### src/rtl/tx_frame_scheduler.sv
// tx_frame_scheduler: round-robin arbiter that owns the inputs of a shared
// UART transmit datapath. It grants one requester at a time, latches that
// requester's byte and parity setup, pulses start, and holds the datapath
// inputs steady for the whole serial frame, followed by an optional idle gap.
module tx_frame_scheduler #(
  parameter int N   = 8,
  parameter int REQ = 4,
  parameter int GAP = 1
) (
  input  logic             clk,
  input  logic             rst,
  input  logic [REQ-1:0]   req,
  input  logic [REQ*N-1:0] data_in,
  input  logic [REQ-1:0]   par_en,
  input  logic [REQ-1:0]   par_odd,
  output logic [REQ-1:0]   grant,
  output logic             done,
  output logic             busy,
  output logic             tx_start,
  output logic [N-1:0]     tx_data,
  output logic             tx_parity_check,
  output logic             tx_parity_odd
);

  localparam int   PW      = (REQ > 1) ? $clog2(REQ) : 1;
  localparam int   CW      = $clog2(N + 3);
  localparam logic HAS_GAP = (GAP > 0);

  typedef enum logic [1:0] {
    S_IDLE  = 2'd0,
    S_START = 2'd1,
    S_SEND  = 2'd2,
    S_GAP   = 2'd3
  } state_e;

  state_e          state_q, state_d;
  logic [PW-1:0]   ptr_q, ptr_d;
  logic [CW-1:0]   bit_cnt_q, bit_cnt_d;
  logic [3:0]      gap_cnt_q, gap_cnt_d;
  logic [N-1:0]    data_q, data_d;
  logic            par_en_q, par_en_d;
  logic            par_odd_q, par_odd_d;

  logic [PW:0]     cand_s;
  logic            found_s;
  logic [PW-1:0]   sel_s;
  logic [N-1:0]    sel_data_s;

  logic [REQ-1:0]  grant_q, grant_d;
  logic            done_q, done_d;
  logic            busy_q, busy_d;
  logic            tx_start_q, tx_start_d;
  logic [N-1:0]    tx_data_q, tx_data_d;
  logic            tx_pc_q, tx_pc_d;
  logic            tx_po_q, tx_po_d;
  logic            hold_s;

  // Round-robin search: first pending requester strictly after ptr, wrapping.
  always_comb begin
    found_s = 1'b0;
    sel_s   = ptr_q;
    cand_s  = '0;
    for (int i = 1; i <= REQ; i++) begin
      cand_s = {1'b0, ptr_q} + (PW+1)'(i);
      cand_s = (cand_s >= (PW+1)'(REQ)) ? (cand_s - (PW+1)'(REQ)) : cand_s;
      if (!found_s && req[cand_s[PW-1:0]]) begin
        found_s = 1'b1;
        sel_s   = cand_s[PW-1:0];
      end else begin
        found_s = found_s;
      end
    end
  end

  // Pick the selected requester's byte out of the packed data bus.
  always_comb begin
    sel_data_s = '0;
    for (int i = 0; i < REQ; i++) begin
      if (sel_s == PW'(i)) begin
        sel_data_s = data_in[i*N +: N];
      end else begin
        sel_data_s = sel_data_s;
      end
    end
  end

  // Next-state logic: arbitration, frame bit counting and inter-frame gap.
  always_comb begin
    state_d   = state_q;
    ptr_d     = ptr_q;
    bit_cnt_d = bit_cnt_q;
    gap_cnt_d = gap_cnt_q;
    data_d    = data_q;
    par_en_d  = par_en_q;
    par_odd_d = par_odd_q;
    case (state_q)
      S_IDLE: begin
        if (found_s) begin
          state_d   = S_START;
          ptr_d     = sel_s;
          data_d    = sel_data_s;
          par_en_d  = par_en[sel_s];
          par_odd_d = par_odd[sel_s];
        end else begin
          state_d = S_IDLE;
        end
      end
      S_START: begin
        // Frame length is start + N data + optional parity + stop.
        bit_cnt_d = CW'(N + 1) + CW'(par_en_q);
        state_d   = S_SEND;
      end
      S_SEND: begin
        if (bit_cnt_q == '0) begin
          if (HAS_GAP) begin
            state_d   = S_GAP;
            gap_cnt_d = 4'(GAP - 1);
          end else begin
            state_d = S_IDLE;
          end
        end else begin
          bit_cnt_d = bit_cnt_q - CW'(1);
        end
      end
      S_GAP: begin
        if (gap_cnt_q == 4'd0) begin
          state_d = S_IDLE;
        end else begin
          gap_cnt_d = gap_cnt_q - 4'd1;
        end
      end
      default: begin
        state_d = S_IDLE;
      end
    endcase
  end

  // Output decode from the upcoming state so every output leaves a flop.
  always_comb begin
    hold_s     = (state_d == S_START) || (state_d == S_SEND);
    tx_start_d = (state_d == S_START);
    busy_d     = (state_d != S_IDLE);
    done_d     = (state_q == S_SEND) && (bit_cnt_q == '0);
    tx_data_d  = hold_s ? data_d : '0;
    tx_pc_d    = hold_s ? par_en_d : 1'b0;
    tx_po_d    = hold_s ? par_odd_d : 1'b0;
    grant_d    = '0;
    for (int i = 0; i < REQ; i++) begin
      grant_d[i] = tx_start_d && (ptr_d == PW'(i));
    end
  end

  // Control state, pointer, counters and latched frame configuration.
  always_ff @(posedge clk) begin
    if (rst) begin
      state_q   <= S_IDLE;
      ptr_q     <= PW'(REQ - 1);
      bit_cnt_q <= '0;
      gap_cnt_q <= 4'd0;
      data_q    <= '0;
      par_en_q  <= 1'b0;
      par_odd_q <= 1'b0;
    end else begin
      state_q   <= state_d;
      ptr_q     <= ptr_d;
      bit_cnt_q <= bit_cnt_d;
      gap_cnt_q <= gap_cnt_d;
      data_q    <= data_d;
      par_en_q  <= par_en_d;
      par_odd_q <= par_odd_d;
    end
  end

  // Registered outputs toward the requesters and the transmit datapath.
  always_ff @(posedge clk) begin
    if (rst) begin
      grant_q    <= '0;
      done_q     <= 1'b0;
      busy_q     <= 1'b0;
      tx_start_q <= 1'b0;
      tx_data_q  <= '0;
      tx_pc_q    <= 1'b0;
      tx_po_q    <= 1'b0;
    end else begin
      grant_q    <= grant_d;
      done_q     <= done_d;
      busy_q     <= busy_d;
      tx_start_q <= tx_start_d;
      tx_data_q  <= tx_data_d;
      tx_pc_q    <= tx_pc_d;
      tx_po_q    <= tx_po_d;
    end
  end

  assign grant           = grant_q;
  assign done            = done_q;
  assign busy            = busy_q;
  assign tx_start        = tx_start_q;
  assign tx_data         = tx_data_q;
  assign tx_parity_check = tx_pc_q;
  assign tx_parity_odd   = tx_po_q;

endmodule

### config.mk
export PLATFORM = asap7
export DESIGN_NAME = tx_frame_scheduler
export DESIGN_NICKNAME = d
export VERILOG_FILES = /design/src/rtl/tx_frame_scheduler.sv
export SDC_FILE = /design/constraint.sdc
export NUM_CORES = 1
export LEC_CHECK = 0
export CAP_MARGIN = 20
export CORE_AREA = 1.2 1.2 9.2 9.4
export CORNER = TC
export CTS_CLUSTER_SIZE = 25
export DETAILED_ROUTE_END_ITERATION = 12
export DIE_AREA = 0 0 10.4 10.6
export DONT_BUFFER_PORTS = 1
export GPL_TIMING_DRIVEN = 0
export PLACE_DENSITY = 0.84
export SLEW_MARGIN = 15
export SYNTH_ARGS = -nofsm -noshare
export SYNTH_HDL_FRONTEND = slang
export SYNTH_SLANG_ARGS = --single-unit
export TNS_END_PERCENT = 1
### constraint.sdc
# times in ps, capacitances in fF
create_clock -name clk -period 259 [get_ports clk]
set_input_delay 51.8 -clock clk [delete_from_list [all_inputs] [get_ports clk]]
set_output_delay 51.8 -clock clk [all_outputs]
set_load 5 [all_outputs]
### asap7_excerpts/config.mk
# Some lines of asap7/config.mk
# The design's config.mk overrides what is set with ?=.
export DONT_USE_CELLS          = *x1p*_ASAP7* *xp*_ASAP7*
export DONT_USE_CELLS          += SDF* ICG*
export IO_PLACER_H             ?= M4
export IO_PLACER_V             ?= M5
export PLACE_DENSITY ?= 0.60
export MIN_ROUTING_LAYER       ?= M2
export MIN_CLK_ROUTING_LAYER   ?= M4
export MAX_ROUTING_LAYER       ?= M7
### asap7_excerpts/tech.lef
# Some lines of asap7/lef/asap7_tech_1x_201209.lef
LAYER M1
  TYPE ROUTING ;
  DIRECTION VERTICAL ;
  PITCH 0.036 ;
  WIDTH 0.018 ;
END M1
LAYER M2
  TYPE ROUTING ;
  DIRECTION HORIZONTAL ;
  WIDTH 0.018 ;
  PITCH 0.045 0.036 ;
END M2
LAYER M3
  TYPE ROUTING ;
  DIRECTION VERTICAL ;
  PITCH 0.036 ;
  WIDTH 0.018 ;
END M3
LAYER M4
  TYPE ROUTING ;
  DIRECTION HORIZONTAL ;
  PITCH 0.048 ;
  WIDTH 0.024 ;
END M4
LAYER M5
  TYPE ROUTING ;
  DIRECTION VERTICAL ;
  PITCH 0.048 ;
  WIDTH 0.024 ;
END M5
LAYER M6
  TYPE ROUTING ;
  DIRECTION HORIZONTAL ;
  PITCH 0.064 ;
  WIDTH 0.032 ;
END M6
LAYER M7
  TYPE ROUTING ;
  DIRECTION VERTICAL ;
  PITCH 0.064 ;
  WIDTH 0.032 ;
  TYPE ROUTING ;
  DIRECTION VERTICAL ;
END M7
# Some lines of asap7/lef/asap7sc7p5t_28_R_1x_220121a.lef
SITE asap7sc7p5t
  CLASS CORE ;
  SIZE 0.054 BY 0.270 ;
END asap7sc7p5t
### asap7_excerpts/setRC.tcl
# Some lines of asap7/setRC.tcl
# Resistance in kohm and capacitance in fF, per um of wire. Final timing uses extracted values instead.
set_layer_rc -layer M2 -resistance 4.62311E-02 -capacitance 1.84542E-01
set_layer_rc -layer M3 -resistance 3.63251E-02 -capacitance 1.53955E-01
set_layer_rc -layer M4 -resistance 2.03083E-02 -capacitance 1.89434E-01
set_layer_rc -layer M5 -resistance 1.93005E-02 -capacitance 1.71593E-01
set_layer_rc -layer M6 -resistance 1.18619E-02 -capacitance 1.76146E-01
set_layer_rc -layer M7 -resistance 1.25311E-02 -capacitance 1.47030E-01
set_wire_rc -signal -resistance 3.23151E-02 -capacitance 1.73323E-01
set_wire_rc -clock -resistance 5.13971E-02 -capacitance 1.44549E-01
### asap7_excerpts/cells.lib
/* An excerpt, not the whole library; the values are those that the flow read. Cells: for some kinds
   of gate, the type with the most total area after synthesis of the first run. Some cells of the
   worst setup path after synthesis of the first run are included. Delay tables are given for some
   arcs of that path, cut to the rows and columns near its slews and loads. Where several tables fit
   an arc's edges, the slowest sets its delay; tables that set no delay on this path are left out.
   Further tables are examples, with their first few index points only. Units and nominal
   conditions, the same in each file, are given once. Other cells, attributes and tables are
   omitted. */
/* asap7/lib/NLDM/asap7sc7p5t_AO_RVT_TT_nldm_211120.lib.gz */
library (asap7sc7p5t_AO_RVT_TT_nldm_211120) {
  delay_model : table_lookup;
  capacitive_load_unit (1,ff);
  leakage_power_unit : "1pW";
  time_unit : "1ps";
  voltage_unit : "1V";
  nom_temperature : 25;
  nom_voltage : 0.7;
  operating_conditions (PVT_0P7V_25C) {
    process : 1;
    temperature : 25;
    voltage : 0.7;
  }
  lu_table_template (delay_template_7x7_x1) {
    variable_1 : input_net_transition;
    variable_2 : total_output_net_capacitance;
  }
  cell (AO222x2_ASAP7_75t_R) {
    area : 0.17496;
    pin (Y) {
      direction : output;
      function : "(A1 * A2) + (B1 * B2) + (C1 * C2)";
      timing () {
        related_pin : "C1";
        timing_sense : positive_unate;
        timing_type : combinational;
        when : "(A1 * !A2 * B1 * !B2 * C2)";
        cell_rise (delay_template_7x7_x1) {
          index_1 ("40, 80");
          index_2 ("1.44, 2.88, 5.76");
          values ( \
            "35.0634, 39.1421, 45.981", \
            "43.3804, 47.6618, 54.6867" \
          );
        }
      }
    }
    pin (A1) {
      direction : input;
      capacitance : 0.547959;
    }
    pin (A2) {
      direction : input;
      capacitance : 0.514666;
    }
    pin (B1) {
      direction : input;
      capacitance : 0.544398;
    }
    pin (B2) {
      direction : input;
      capacitance : 0.499046;
    }
    pin (C1) {
      direction : input;
      capacitance : 0.589144;
    }
    pin (C2) {
      direction : input;
      capacitance : 0.545787;
    }
  }
}
/* asap7/lib/NLDM/asap7sc7p5t_INVBUF_RVT_TT_nldm_220122.lib.gz */
library (asap7sc7p5t_INVBUF_RVT_TT_nldm_211120) {
  lu_table_template (delay_template_7x7_x1) {
    variable_1 : input_net_transition;
    variable_2 : total_output_net_capacitance;
  }
  cell (BUFx6f_ASAP7_75t_R) {
    area : 0.1458;
    pin (Y) {
      direction : output;
      function : "A";
      timing () {
        related_pin : "A";
        timing_sense : positive_unate;
        timing_type : combinational;
        cell_fall (delay_template_7x7_x1) {
          index_1 ("5, 10, 20, 40, 80");
          index_2 ("2.88, 5.76, 11.52");
          values ( \
            "15.8558, 18.1043, 21.8641", \
            "17.6858, 19.9362, 23.7036", \
            "21.2604, 23.4789, 27.2467", \
            "27.2737, 29.6023, 33.501", \
            "35.5785, 38.1133, 42.1747" \
          );
        }
      }
    }
    pin (A) {
      direction : input;
      capacitance : 1.20287;
    }
  }
}
/* asap7/lib/NLDM/asap7sc7p5t_OA_RVT_TT_nldm_211120.lib.gz */
library (asap7sc7p5t_OA_RVT_TT_nldm_211120) {
  lu_table_template (delay_template_7x7_x1) {
    variable_1 : input_net_transition;
    variable_2 : total_output_net_capacitance;
  }
  power_lut_template (power_template_7x7_x1) {
    variable_1 : input_transition_time;
    variable_2 : total_output_net_capacitance;
  }
  cell (OA211x2_ASAP7_75t_R) {
    area : 0.11664;
    leakage_power () {
      value : 158.446;
    }
    pin (Y) {
      direction : output;
      function : "(A1 * B * C) + (A2 * B * C)";
      timing () {
        related_pin : "A2";
        timing_sense : positive_unate;
        timing_type : combinational;
        cell_rise (delay_template_7x7_x1) {
          index_1 ("10, 20, 40");
          index_2 ("1.44, 2.88");
          values ( \
            "26.9436, 31.0814", \
            "29.9906, 34.1595", \
            "35.6082, 39.7212" \
          );
        }
      }
      internal_power () {
        related_pin : "C";
        when : "(!A1 * A2 * B)";
        rise_power (power_template_7x7_x1) {
          index_1 ("5, 10");
          index_2 ("1.44, 2.88");
          values ( \
            "0.182451, 0.188444", \
            "0.18054, 0.186668" \
          );
        }
      }
    }
    pin (A1) {
      direction : input;
      capacitance : 0.488092;
    }
    pin (A2) {
      direction : input;
      capacitance : 0.516908;
    }
    pin (B) {
      direction : input;
      capacitance : 0.393812;
    }
    pin (C) {
      direction : input;
      capacitance : 0.404454;
    }
  }
}
/* asap7/lib/NLDM/asap7sc7p5t_SEQ_RVT_TT_nldm_220123.lib */
library (asap7sc7p5t_SEQ_RVT_TT_nldm_220123) {
  lu_table_template (delay_template_7x7) {
    variable_1 : input_net_transition;
    variable_2 : total_output_net_capacitance;
  }
  power_lut_template (passive_power_template_7x1) {
    variable_1 : input_transition_time;
  }
  cell (DFFHQNx1_ASAP7_75t_R) {
    area : 0.2916;
    leakage_power () {
      value : 229.737;
    }
    pin (QN) {
      direction : output;
      function : "IQN";
      timing () {
        related_pin : "CLK";
        timing_sense : non_unate;
        timing_type : rising_edge;
        cell_fall (delay_template_7x7) {
          index_1 ("5, 10, 20");
          index_2 ("0.72, 1.44, 2.88");
          values ( \
            "45.3965, 50.6291, 58.9449", \
            "47.1353, 52.3665, 60.6831", \
            "50.4067, 55.6394, 63.9543" \
          );
        }
      }
    }
    pin (CLK) {
      direction : input;
      capacitance : 0.474736;
      internal_power () {
        when : "(!D * !QN)";
        fall_power (passive_power_template_7x1) {
          index_1 ("5, 10");
          values ( \
            "0.573837, 0.570405" \
          );
        }
      }
    }
    pin (D) {
      direction : input;
      capacitance : 0.558822;
    }
    ff (IQN,IQNN) {
      clocked_on : "CLK";
      next_state : "!D";
    }
  }
}
/* asap7/lib/NLDM/asap7sc7p5t_SIMPLE_RVT_TT_nldm_211120.lib.gz */
library (asap7sc7p5t_SIMPLE_RVT_TT_nldm_211120) {
  lu_table_template (delay_template_7x7_x1) {
    variable_1 : input_net_transition;
    variable_2 : total_output_net_capacitance;
  }
  cell (AND2x4_ASAP7_75t_R) {
    area : 0.1458;
    pin (Y) {
      direction : output;
      function : "(A * B)";
      timing () {
        related_pin : "A";
        timing_sense : positive_unate;
        timing_type : combinational;
        cell_fall (delay_template_7x7_x1) {
          index_1 ("5, 10, 20");
          index_2 ("2.88, 5.76, 11.52");
          values ( \
            "19.2919, 22.3736, 27.6542", \
            "21.0385, 24.1266, 29.4089", \
            "24.7494, 27.8549, 33.1097" \
          );
        }
      }
    }
    pin (A) {
      direction : input;
      capacitance : 1.02282;
    }
    pin (B) {
      direction : input;
      capacitance : 0.986417;
    }
  }
  cell (AND4x1_ASAP7_75t_R) {
    area : 0.10206;
    leakage_power () {
      value : 92.1278;
    }
    pin (Y) {
      direction : output;
      function : "(A * B * C * D)";
    }
    pin (A) {
      direction : input;
      capacitance : 0.59462;
    }
    pin (B) {
      direction : input;
      capacitance : 0.552521;
    }
    pin (C) {
      direction : input;
      capacitance : 0.549304;
    }
    pin (D) {
      direction : input;
      capacitance : 0.567779;
    }
  }
  cell (NAND2x1_ASAP7_75t_R) {
    area : 0.08748;
    pin (Y) {
      direction : output;
      function : "(!A) + (!B)";
      timing () {
        related_pin : "A";
        timing_sense : negative_unate;
        timing_type : combinational;
        cell_rise (delay_template_7x7_x1) {
          index_1 ("10, 20");
          index_2 ("2.88, 5.76, 11.52");
          values ( \
            "20.9162, 32.3863, 55.2153", \
            "24.5881, 36.0576, 58.8838" \
          );
        }
      }
    }
    pin (A) {
      direction : input;
      capacitance : 0.990183;
    }
    pin (B) {
      direction : input;
      capacitance : 0.990331;
    }
  }
  cell (OR4x1_ASAP7_75t_R) {
    area : 0.10206;
    pin (Y) {
      direction : output;
      function : "(A) + (B) + (C) + (D)";
      timing () {
        related_pin : "D";
        timing_sense : positive_unate;
        timing_type : combinational;
        cell_fall (delay_template_7x7_x1) {
          index_1 ("10, 20");
          index_2 ("0.72, 1.44");
          values ( \
            "37.6846, 41.7428", \
            "39.549, 43.6281" \
          );
        }
      }
    }
    pin (A) {
      direction : input;
      capacitance : 0.596175;
    }
    pin (B) {
      direction : input;
      capacitance : 0.551855;
    }
    pin (C) {
      direction : input;
      capacitance : 0.547777;
    }
    pin (D) {
      direction : input;
      capacitance : 0.567232;
    }
  }
}
# Word level (Yosys, flattened, before mapping)
# Cells that the tools add are included.
# word_totals
regBits	39
wordCells	117
input_bits	46
output_inout_bits	17
# op_classes
bitwise_logic	1
magnitude_cmp	9
n_mux	45
n_reduce_logical	23
n_eq_ne	14
add_sub_neg	11
# op_table
cell	n
$mux W8	6
$mux W2	12
$pmux W4 S2	2
$lt A2 B3 Y1 const B	5
$mux W1	15
$eq A2 B2 Y1 const B	7
$bmux W1 S2	6
$ge A3 B3 Y1 const B	4
$mux W4	3
$eq A2 B1 Y1 const B	4
$logic_and A1 B1 Y1	8
$logic_not A4 Y1	2
$pmux W2 S4	1
$sub A2 B1 Y2 const B	4
$sub A4 B1 Y4 const B	2
$add A2 B2 Y3 const B	2
$logic_not A2 Y1	3
$ne A2 B2 Y1 const B	3
$reduce_bool A2 Y1	3
$add A4 B1 Y4 const A	1
$add A2 B1 Y3 const B	1
$add A2 B3 Y3 const B	1
$logic_not A1 Y1	3
$reduce_and A3 Y1	1
4 further kinds	4

# Logic depth before layout (Yosys ltp)
# Gate-level depths: netlist of the first run.
# depth
depth_word	22
ltp_mapped	8
depth_no_buf	5

# Worst setup path before layout of the first run
# No wires, ideal clock.
# synth_timing
path_kind	flip-flop to flip-flop
from	register ptr_q[0]
to	register par_odd_q
t_arrival_ps	247.4
stages_incl_launch_ff	8
slack_ps	-8.6
synth_period_minus_slack_ps	267.6
setup_time_ps	20.2
cell_sequence	DFFHQNx1 BUFx6f AND2x4 BUFx6f OR4x1 NAND2x1 AO222x2 OA211x2
# synth_between
elab_chain_cells	19
# synth_rtl
item	line	source
from (decl)	37	logic [PW-1:0] ptr_q, ptr_d;
from (signal assigned)	157	ptr_q <= PW'(REQ - 1);
from (signal assigned)	165	ptr_q <= ptr_d;
$add A2 B1 Y3	64	cand_s = {1'b0, ptr_q} + (PW+1)'(i);
$ge A3 B3 Y1 or $sub A2 B1 Y2 (tied branches)	65	cand_s = (cand_s >= (PW+1)'(REQ)) ? (cand_s - (PW+1)'(REQ)) : cand_s;
$mux W2	65	
$bmux W1 S2	66	if (!found_s && req[cand_s[PW-1:0]]) begin
$mux W1 (implied by the code)	66	
$mux W1	66	
$logic_not A1 Y1	66	
$logic_and A1 B1 Y1	66	
[... 3 more ...]	n/a	
$mux W1	66	
$logic_not A1 Y1	66	
$logic_and A1 B1 Y1	66	
$mux W2	66	
$bmux W1 S2	103	par_odd_d = par_odd[sel_s];
$mux W1 (implied by the code)	103	
$mux W1 (*)	98	if (found_s) begin
$mux W1 (*)	96	case (state_q)
to (signal assigned)	170	par_odd_q <= par_odd_d;
to (decl)	42	logic par_odd_q, par_odd_d;
# Mark *: on every way between the ends. The rest lies on a longest branch, timed or not. The select of a mux whose other input is x is not followed.
# A chain may end at the register's enable or synchronous reset.

# Worst setup path in the final report of the first run
# layout_timing
from	register ptr_q[0]
to	register data_q[2]
# layout_between
elab_chain_cells	22
# layout_rtl
item	line	source
$add A2 B1 Y3	64	
$ge A3 B3 Y1 or $sub A2 B1 Y2 (tied branches)	65	
$mux W2	65	
$bmux W1 S2	66	
$mux W1 (implied by the code)	66	
$mux W1	66	
$logic_not A1 Y1	66	
$logic_and A1 B1 Y1	66	
[... 3 more ...]	n/a	
$mux W1	66	
$logic_not A1 Y1	66	
$logic_and A1 B1 Y1	66	
$mux W2	66	
$logic_not A2 Y1	79	if (sel_s == PW'(i)) begin
$mux W8 (4 in a row)	79	
$mux W8 (*)	98	
$mux W8 (*)	96	
to (signal assigned)	168	data_q <= data_d;
to (decl)	40	logic [N-1:0] data_q, data_d;
# Marked as above.

# The excerpt's cells in the synthesized netlist of the first run
# synth_cells_by_type
cell_type	n	area_um2
DFFHQNx1	39	11.372
OA211x2	36	4.199
AND4x1	25	2.552
NAND2x1	22	1.925
AO222x2	10	1.750
OR4x1	17	1.735
BUFx6f	3	0.437
AND2x4	1	0.146
types not in the excerpt (16)	128	10.687
total	281	34.802

# Cell delays on the worst setup path before layout of the first run
# No wires, ideal clock.
# synth_launch
path_kind	flip-flop to flip-flop
launch_clk_at_ps	0.0
# synth_path_arcs
cell_type	pins	edges	input_slew_ps	fanout	load_cap_fF	arc_delay_ps
DFFHQNx1	CLK -> QN	rise -> fall	0.0	2	1.67	50.2
BUFx6f	A -> Y	fall -> fall	26.6	10	7.27	26.5
AND2x4	A -> Y	fall -> fall	13.4	3	2.24	21.6
BUFx6f	A -> Y	fall -> fall	8.8	10	5.27	19.1
OR4x1	D -> Y	fall -> fall	10.7	1	0.95	39.1
NAND2x1	A -> Y	fall -> rise	15.8	8	4.61	29.9
AO222x2	C1 -> Y	rise -> rise	47.4	2	1.10	35.6
OA211x2	A2 -> Y	rise -> rise	12.9	1	0.56	25.3
# synth_path_end
t_arrival_ps	247.4
required_time_ps	238.8
slack_ps	-8.6

==> impl_metrics.py, run 1 <==
metrics = {
    "outcome": {
        "status": "finished with violations",
        "violations": "setup timing",
    },
    "floorplan": {
        "io_pins": 63,
        "die_area_um2": 110,
        "start_util_pct": 56.0,
        "rows": 29,
        "core_um2": 62.2,
        "die_y_um": 10.6,
        "die_w_um": 10.4,
    },
    "logic_synthesis": {
        "synth_area_um2": 34.8,
        "ys_warn_count": 1,
        "synthCells": 281,
        "seq_area_frac_synth_pct": 32.7,
        "syn-num-nets": 327,
        "synth-seq-cells": 39,
        "synth_cell_types": 24,
        "syn_area_per_cell_um2": 0.124,
    },
    "setup_path": {
        "crit_family": "compound AO/OA/AOI/OAI gates",
        "cpPeakStageDelay_ps": 65,
        "crit_fanout": 6,
        "crit_path_start_kind": "flip-flop",
        "worstSetupEndpointType": "flip-flop",
        "critical_path_class": "reg -> reg",
        "slowest_stage": "DFFHQNx1",
        "crit_path_cell_trace": "BUFx6f -> AND2x4 -> BUFx4f -> OA211x2 -> OR4x1 -> AO222x2 -> OA211x2",
        "path_buf_inv": 2,
        "critPathMostFrequentCell": "OA211x2",
        "crit_required_ps": 310,
        "worst_ep_arrival_time_ps": 330,
    },
    "final_layout": {
        "final_common_cell": "DFFHQNx1",
        "final_cell_mix": "39 x DFFHQNx1, 36 x OA211x2, 30 x INVx1",
        "drive_above_1_share_pct": 39.7,
        "stdcell_area_um2": 38.1,
        "area_growth_pct": 9.43,
        "n_antenna_cell": 0,
        "num-nets-final": 338,
        "fillers": 343,
    },
    "route": {
        "vias_per_cell": 8.04,
        "routed_wirelength_um": 802,
        "wl_m4_um": 108,
        "wl_m2_um": 255,
        "m3_length_um": 382,
        "drt_iter0_markers": 74,
        "num_vias": 2814,
        "drcViolationCount": 0,
        "final_antenna_net_count": 0,
        "drtPass1Iterations": 4,
        "wl_per_cell_um": 2.29,
    },
    "global_routing": {
        "grt_pass1_vias": 2607,
        "grt_max_degree": 12,
        "grt_util_all_layers_pct": 8.83,
        "grt_pass1_wl_um": 1260,
        "grt-ovfl-total": 0,
    },
    "clocking": {
        "clkLatencyLatePin_ps": 53,
        "cts.sinks": 39,
        "clkTransAtPathRegs_ps": 34,
        "cts_root_buf": "BUFx2",
        "cts_tree": "built",
        "cts_inserted_buffers": 5,
        "cts_buffer_depth": 2,
        "htree_levels": 2,
    },
    "place": {
        "hpwl_um": 597,
        "gp_congestion": 0.559,
        "post_dp_cell_area_um2": 36.6,
        "numPortBuffers": 0,
    },
    "power_and_ir_drop": {
        "power_density_nw_per_um2": 17100,
        "p_total_mw": 0.651,
        "peakVddDrop_uv": 3850,
        "p_leak_nw": 33.2,
    },
    "sta": {
        "setup_viol": 21,
        "fmax_mhz": 3590,
        "finClkSkew_ps": 5.82,
        "finalWorstSetupSlack_ps": -19.4,
        "rsz0062_at_grt": "true",
        "hold_viol": 0,
        "relSlewSlack_pct": 82.3,
        "min_period_over_period_pct": 107,
        "worstMarginPinSlew_ps": 56.8,
        "fin_crit_ps": 278,
        "finalHoldWorstSlack_ps": 16.7,
        "slew_viol_final": 0,
    },
    "job": {
        "drv_cap": 0,
    },
    "hold_path": {
        "hp-class": "in -> reg",
    },
}
## cell families after synthesis
| group | count (synthesis) | share of synthesized area (%) |
|---|---|---|
| AO/OA/AOI/OAI | 89 | 30.3 |
| XOR/XNOR | 1 | 0.461 |
| buffers and inverters | 55 | 9.97 |
| flip-flops | 39 | 32.7 |
| AND/OR/NAND/NOR | 97 | 26.6 |
## state kept, by name, summed over array words and instances, names as in the netlist, 2 cells and up
name	flops
state_q	2
bit_cnt_q	4
grant	4
data_q	8
gap_cnt_q	4
tx_data	8
ptr_q	2
## what timing repair did
| item | 4_1_cts | 5_1_grt |
|---|---|---|
| hold buffers | 1 | 0 |
| cloned | 1 | 0 |
| resized for setup | 17 | 1 |
| setup buffers | 2 | 0 |
| pin swaps | 4 | 2 |
| setup endpoints to repair | 22 | 22 |
| endpoints found under the hold margin | 1 | 0 |
## area by class of cell
class                   count  area (µm²)  area share (%)
multi-input cells         187        20.1            52.8
flip-flops and latches     39        11.4            29.9
plain buffers              25        2.54            6.66
well taps                  58        1.69            4.44
inverters                  30        1.31            3.45
clock buffers               7       0.685            1.80
repair buffers              4       0.365           0.957
## path summary, 6_finish.rpt
path	depth (start not counted)	end	slack [ps]	start
min	2	tx_start	17	rst
max	7	data_q[2]	-19	ptr_q[0]
max reg2reg	7	data_q[2]	-19	ptr_q[0]
min reg2reg	2	gap_cnt_q[3]	58	gap_cnt_q[3]
## cell usage after synthesis
| library cell | number | area [µm²] |
|---|---|---|
| AND2x2 | 7 | 0.612 |
| INVx1 | 30 | 1.31 |
| OR5x1 | 1 | 0.117 |
| AND3x1 | 5 | 0.437 |
| BUFx3 | 8 | 0.700 |
| OA211x2 | 36 | 4.20 |
| DFFHQNx1 | 39 | 11.4 |
| AOI21x1 | 14 | 1.63 |
| AND2x4 | 1 | 0.146 |
| OR2x2 | 6 | 0.525 |
| AO21x1 | 9 | 0.787 |
| OR4x1 | 17 | 1.74 |
| AO222x2 | 10 | 1.75 |
| NOR2x1 | 7 | 0.612 |
| OA21x2 | 14 | 1.43 |
| AO22x1 | 3 | 0.394 |
| NOR3x1 | 1 | 0.160 |
| AND4x1 | 25 | 2.55 |
| OAI21x1 | 3 | 0.350 |
| BUFx6f | 3 | 0.437 |
| NAND2x1 | 22 | 1.92 |
| OR3x1 | 5 | 0.437 |
| XNOR2x2 | 1 | 0.160 |
| BUFx2 | 14 | 1.02 |
## report_power, final
part / switching (mW) / total, mW / internal, mW / leakage (nW)
sequential: 0.0220 / 0.256 / 0.234 / 8.76
clock: 0.0551 / 0.0979 / 0.0429 / 0.784
combinational: 0.160 / 0.297 / 0.137 / 23.6
total: 0.237 / 0.651 / 0.414 / 33.2
## worst reg2reg max path: stages (launching register included)
cell      delay, ps
DFFHQNx1         65
BUFx6f           27
AND2x4           23
BUFx4f           21
OA211x2          32
OR4x1            33
AO222x2          44
OA211x2          32
## layer usage
metal | share of wire, % | track usage (%)
M2 | 32 | 18.3
M3 | 48 | 17.8
M4 | 13 | 3.03
M5 | 6.9 | 3.89
M6 | 0 | 0
M7 | 0 | 0
## per-stage QoR
| stage | cells | TNS [ps] | setup slack, ps | utilization [%] |
|---|---|---|---|---|
| floorplan | 281 | -3.71 | -0.681 | - |
| global placement | 339 | -272 | -17.1 | 58.9 |
| detailed placement | 339 | -276 | -17.3 | 58.9 |
| CTS | 350 | -171 | -16.3 | 61.2 |
| global route | 350 | -342 | -24.8 | 61.3 |
| finish | 350 | -253 | -19.4 | 61.3 |
Note: power is estimated with default switching activity, not from simulation.
==> run 2: changes to the inputs <==
--- a/config.mk
+++ b/config.mk
@@ -6,14 +6,14 @@
 export NUM_CORES = 1
 export LEC_CHECK = 0
 export CAP_MARGIN = 20
-export CORE_AREA = 1.2 1.2 9.2 9.4
+export CORE_AREA = 1.2 1.2 10.1 10.3
 export CORNER = TC
 export CTS_CLUSTER_SIZE = 25
 export DETAILED_ROUTE_END_ITERATION = 12
-export DIE_AREA = 0 0 10.4 10.6
+export DIE_AREA = 0 0 11.3 11.5
 export DONT_BUFFER_PORTS = 1
 export GPL_TIMING_DRIVEN = 0
-export PLACE_DENSITY = 0.84
+export PLACE_DENSITY = 0.72
 export SLEW_MARGIN = 15
 export SYNTH_ARGS = -nofsm -noshare
 export SYNTH_HDL_FRONTEND = slang
==> run 2 against run 1 <==
  * The run still ends with setup timing unresolved
  * Total power down 1.9%
  * Sequential share of layout area is essentially flat
  * Final cell count rose by 2.3%
  * Maximum frequency is 1.5% lower
  * Flip-flop and latch count stayed put
  * Critical path type unchanged
  * Critical endpoint is now data_q[0]
  * Largest cell class unchanged
==> impl_metrics.py, run 2 (synthesis gave the netlist of run 1 again) <==
metrics = {
    "outcome": {
        "status": "finished with violations",
        "violations": "setup timing",
    },
    "sta": {
        "fin_crit_ps": 283,
        "finClkSkew_ps": 5.43,
        "rsz0062_at_grt": "true",
        "slew_viol_final": 0,
        "fmax_mhz": 3540,
        "hold_viol": 0,
        "min_period_over_period_pct": 109,
        "worstMarginPinSlew_ps": 58.1,
        "finalHoldWorstSlack_ps": 13.0,
        "setup_viol": 21,
        "finalWorstSetupSlack_ps": -23.6,
        "relSlewSlack_pct": 81.8,
    },
    "floorplan": {
        "start_util_pct": 44.1,
        "core_um2": 78.9,
        "rows": 33,
        "io_pins": 63,
        "die_w_um": 11.3,
        "die_area_um2": 130,
        "die_y_um": 11.5,
    },
    "route": {
        "routed_wirelength_um": 845,
        "m3_length_um": 391,
        "topRoutingLayerUsed": "M5",
        "vias_per_cell": 7.96,
        "final_antenna_net_count": 0,
        "wl_m2_um": 291,
        "wl_per_cell_um": 2.36,
        "drt_iter0_markers": 57,
        "drcViolationCount": 0,
        "num_vias": 2848,
        "wl_m4_um": 120,
        "drtPass1Iterations": 3,
    },
    "clocking": {
        "htree_levels": 2,
        "clkTransAtPathRegs_ps": 38,
        "cts_tree": "built",
        "cts.sinks": 39,
        "cts_root_buf": "BUFx2",
        "cts_inserted_buffers": 5,
        "cts_buffer_depth": 2,
        "clkLatencyLatePin_ps": 55,
    },
    "hold_path": {
        "hold_path_end": "tx_start",
        "hp-start": "rst",
        "worstHoldPathCells": 2,
        "hp-class": "in -> reg",
    },
    "power_and_ir_drop": {
        "power_density_nw_per_um2": 16800,
        "peakVddDrop_uv": 3520,
        "p_leak_nw": 32.7,
    },
    "setup_path": {
        "worstReg2RegEnd": "data_q[0]",
        "critical_path_class": "reg -> reg",
        "worst-r2r-setup-slack_ps": -24,
        "crit_fanout": 6,
        "worstSetupEndpointType": "flip-flop",
        "crit_path_start_kind": "flip-flop",
        "crit_required_ps": 311,
        "ff2ff_path_depth": 7,
        "worst_ep_arrival_time_ps": 335,
        "r2r_start": "ptr_q[0]",
    },
    "final_layout": {
        "area_growth_pct": 9.39,
        "final_common_cell": "DFFHQNx1",
        "drive_above_1_share_pct": 39.7,
        "fillers": 414,
        "num-nets-final": 337,
        "stdcell_area_um2": 38.1,
        "n_antenna_cell": 0,
        "final_cell_mix": "39 x DFFHQNx1, 36 x OA211x2, 30 x INVx1",
    },
    "place": {
        "numPortBuffers": 0,
        "hpwl_um": 619,
        "post_dp_cell_area_um2": 36.8,
        "gp_congestion": 0.558,
        "place_ws_ps": -18.7,
    },
    "global_routing": {
        "grt_pass1_wl_um": 1290,
        "grt_pass1_vias": 2512,
        "grt-ovfl-total": 0,
        "grt_max_degree": 13,
        "grt_util_all_layers_pct": 7.77,
    },
    "job": {
        "drv_cap": 0,
    },
}
==> run 2: cell count changes in the layout (fill, tap and decap cells not counted) <==
cell    delta
BUFx3      +1
BUFx10     -1
BUFx2      +1
INVx3      +2
BUFx4f     -3
==> run 2: metrics by stage <==
step                total power, mW  setup TNS (ps)  utilization [%]  instances
finish                        0.639            -314             48.2        358
global route                  0.660            -400             48.2        358
CTS                           0.637            -266             48.1        358
detailed placement            0.550            -308             46.7        347
global placement              0.548            -298             46.7        347
floorplan                     0.519           -3.71                -        281
==> run 2: area by class of cell <==
type | count | area, µm² | share of cell area (%)
clock inverter | 2 | 0.146 | 0.383
timing repair buffer | 3 | 0.306 | 0.804
clock buffer | 6 | 0.437 | 1.15
inverter | 30 | 1.31 | 3.45
tap | 66 | 1.92 | 5.06
multi-input combinational | 187 | 20.1 | 52.9
sequential | 39 | 11.4 | 29.9
buffer | 25 | 2.45 | 6.43
==> run 2: worst max path at each step <==
| stage | from | to | slack [ps] | depth (start not counted) |
|---|---|---|---|---|
| 3_5_place_dp | ptr_q[0] | data_q[3] | -19 | 7 |
| 3_3_place_gp | ptr_q[0] | data_q[3] | -19 | 7 |
| 5_1_grt | ptr_q[0] | data_q[0] | -26 | 7 |
| 6_report | ptr_q[0] | data_q[0] | -24 | 7 |
| 4_1_cts | ptr_q[0] | data_q[0] | -20 | 7 |
| 2_1_floorplan | ptr_q[0] | data_q[7] | -0.7 | 7 |
==> run 2: timing repair <==
| item | CTS | global route |
|---|---|---|
| endpoints found under the hold margin | 1 | 0 |
| gates resized for setup | 13 | 4 |
| setup buffers | 1 | 0 |
| setup endpoints to repair | 22 | 22 |
| gates cloned | 1 | 0 |
| hold buffers | 1 | 0 |
| pin swaps | 7 | 6 |
==> run 2: routing by layer <==
| layer | vias up | global-route usage [%] |
|---|---|---|
| M2 | 1510 | 16.6 |
| M1 | 1063 | - |
| M6 | 0 | 0 |
| M3 | 237 | 15.0 |
| M7 | - | 0 |
| M5 | 0 | 3.11 |
| M4 | 38 | 3.43 |
==> run 2: worst max-delay path, stage by stage, from the launching register on <==
cell and delay (ps):
DFFHQNx1 65, BUFx6f 27, AND2x4 22, BUFx6f 20
OA211x2 31, OR4x1 36, AO222x2 45, OA211x2 33
==> run 2: power breakdown <==
| part | switching (mW) | internal (mW) | total (mW) |
|---|---|---|---|
| logic | 0.162 | 0.135 | 0.297 |
| registers | 0.0215 | 0.234 | 0.256 |
| clock network | 0.0596 | 0.0267 | 0.0862 |
| total | 0.243 | 0.396 | 0.639 |
==> run 3: changes to the inputs <==
--- a/config.mk
+++ b/config.mk
@@ -14,6 +14,7 @@
 export DONT_BUFFER_PORTS = 1
 export GPL_TIMING_DRIVEN = 0
 export PLACE_DENSITY = 0.72
+export SETUP_SLACK_MARGIN = 30.0
 export SLEW_MARGIN = 15
 export SYNTH_ARGS = -nofsm -noshare
 export SYNTH_HDL_FRONTEND = slang
==> run 3 against run 2 <==
  * The flow still finishes with violations (setup timing)
  * Clock-buffer cell count rose by 2
  * Critical path depth did not move
  * Routed wire length shrank 2.6%
  * Clock power grew 8.2%
  * Flip-flop and latch count unchanged
  * Register-to-register slack better by 5 ps
  * Maximum frequency rose by 1.9%
==> impl_metrics.py, run 3 (synthesis gave the netlist of run 1 again) <==
metrics = {
    "setup_path": {
        "worstSetupStartpoint": "ptr_q[0]",
        "crit_path_cell_trace": "BUFx6f -> AND2x4 -> BUFx6f -> OA211x2 -> OR4x1 -> AO222x2 -> OA211x2",
        "critical_path_class": "reg -> reg",
        "cpPeakStageDelay_ps": 65,
        "crit_path_end": "data_q[3]",
        "worstReg2RegEnd": "data_q[3]",
        "crit_path_start_kind": "flip-flop",
        "worst_ep_arrival_time_ps": 328,
        "worstSetupEndpointType": "flip-flop",
        "ff2ff_path_depth": 7,
        "crit_family": "compound AO/OA/AOI/OAI gates",
        "r2r_start": "ptr_q[0]",
        "crit_fanout": 10,
        "path_buf_inv": 2,
        "slowest_stage": "DFFHQNx1",
        "crit_required_ps": 310,
        "crit_cells": 7,
        "worst-r2r-setup-slack_ps": -18,
    },
    "sta": {
        "min_period_over_period_pct": 107,
        "setup_viol": 21,
        "finClkSkew_ps": 4.45,
        "fmax_mhz": 3610,
        "finalHoldWorstSlack_ps": 15.4,
        "setup-tns-final_ps": -257,
        "slew_viol_final": 0,
        "worstMarginPinSlew_ps": 57.3,
        "relSlewSlack_pct": 82.1,
        "finalWorstSetupSlack_ps": -18.4,
        "hold_viol": 0,
        "rsz0062_at_grt": "true",
        "fin_crit_ps": 277,
    },
    "clocking": {
        "cts_tree": "built",
        "cts_inserted_buffers": 5,
        "clkTransAtPathRegs_ps": 34,
        "cts_root_buf": "BUFx2",
        "cts.sinks": 39,
        "clkLatencyLatePin_ps": 53,
        "cts_buffer_depth": 2,
        "htree_levels": 2,
    },
    "final_layout": {
        "area_growth_pct": 10.3,
        "fin_cells": 358,
        "n_antenna_cell": 0,
        "final_cell_mix": "39 x DFFHQNx1, 36 x OA211x2, 30 x INVx1",
        "num-nets-final": 337,
        "final_common_cell": "DFFHQNx1",
        "drive_above_1_share_pct": 39.7,
    },
    "global_routing": {
        "grt-ovfl-total": 0,
        "grt_max_degree": 12,
        "grt_pass1_vias": 2486,
        "grt_util_all_layers_pct": 7.51,
        "grt_pass1_wl_um": 1250,
    },
    "route": {
        "drtPass1Iterations": 4,
        "vias_per_cell": 7.82,
        "drcViolationCount": 0,
        "wl_m4_um": 108,
        "final_antenna_net_count": 0,
        "drt_iter0_markers": 76,
        "routed_wirelength_um": 823,
        "m3_length_um": 390,
        "wl_m2_um": 280,
        "num_vias": 2799,
        "wl_per_cell_um": 2.30,
    },
    "job": {
        "drv_cap": 0,
    },
    "floorplan": {
        "die_y_um": 11.5,
        "io_pins": 63,
        "core_um2": 78.9,
        "rows": 33,
        "die_w_um": 11.3,
        "die_area_um2": 130,
        "start_util_pct": 44.1,
    },
    "place": {
        "numPortBuffers": 0,
        "hpwl_um": 618,
        "placed_cells_incl_taps": 347,
        "gp_congestion": 0.575,
        "place_ws_ps": -18.4,
    },
    "outcome": {
        "status": "finished with violations",
        "violations": "setup timing",
    },
    "hold_path": {
        "hp-class": "in -> reg",
    },
    "power_and_ir_drop": {
        "p_leak_nw": 33.2,
        "power_density_nw_per_um2": 16900,
        "peakVddDrop_uv": 3620,
        "p_total_mw": 0.650,
    },
}
## run 3: changes by cell type in the layout (fill, tap and decap cells not counted)
cell,previous run,this run
BUFx4f,2,5
AND2x2,7,6
AND2x4,1,2
BUFx6f,6,8
INVx3,2,0
BUFx2,13,12
BUFx3,13,11
## run 3: worst min-delay path by stage
stage | startpoint | endpoint | slack (ps) | cells after the start
after global placement | gap_cnt_q[3] | gap_cnt_q[3] | 59 | 2
final | rst | tx_start | 15 | 2
after detailed placement | gap_cnt_q[3] | gap_cnt_q[3] | 59 | 2
after global routing | rst | tx_start | 12 | 2
after CTS | rst | tx_start | 14 | 2
after floorplan | rst | tx_start | 55 | 1
## run 3: report_power, final
| group | internal (mW) | total [mW] | leakage (nW) | switching (mW) |
|---|---|---|---|---|
| registers | 0.234 | 0.256 | 8.76 | 0.0220 |
| logic | 0.139 | 0.301 | 23.7 | 0.161 |
| clock network | 0.0374 | 0.0933 | 0.682 | 0.0559 |
## run 3: per-layer routing
metal  vias to the layer above  share of wire [%]  global-route usage (%)
M1                        1063                  -                       -
M2                        1464                 34                    15.1
M5                           0                5.3                    3.02
M3                         225                 47                    14.8
M7                           -                  0                       0
M6                           0                  0                       0
M4                          47                 13                    3.87
## run 3: area by class of cell
class                      instances  area [µm²]
sequential                        39        11.4
clock buffer                       8       0.671
buffer                            25        2.67
tap                               66        1.92
inverter                          30        1.31
fill                             403        40.5
timing repair buffer               3       0.248
multi-input combinational        187        20.2
## run 3: worst register-to-register path, stage by stage (launching register included)
cell      delay [ps]
DFFHQNx1          65
BUFx6f            26
AND2x4            20
BUFx6f            21
OA211x2           32
OR4x1             33
AO222x2           44
OA211x2           33
## run 3: what timing repair did
action / CTS / global route
gates resized for setup: 20 / 1
endpoints found under the setup margin: 31 / 31
pin swaps: 9 / 5
endpoints found under the hold margin: 1 / 0
hold buffers: 1 / 0
setup buffers: 2 / 0
## run 3: through the flow
step / util, % / instance area [µm²]
after detailed placement: 46.7 / 36.8
after floorplan: - / 34.9
after global placement: 46.7 / 36.8
after global routing: 48.6 / 38.4
after CTS: 48.6 / 38.4
final: 48.6 / 38.4
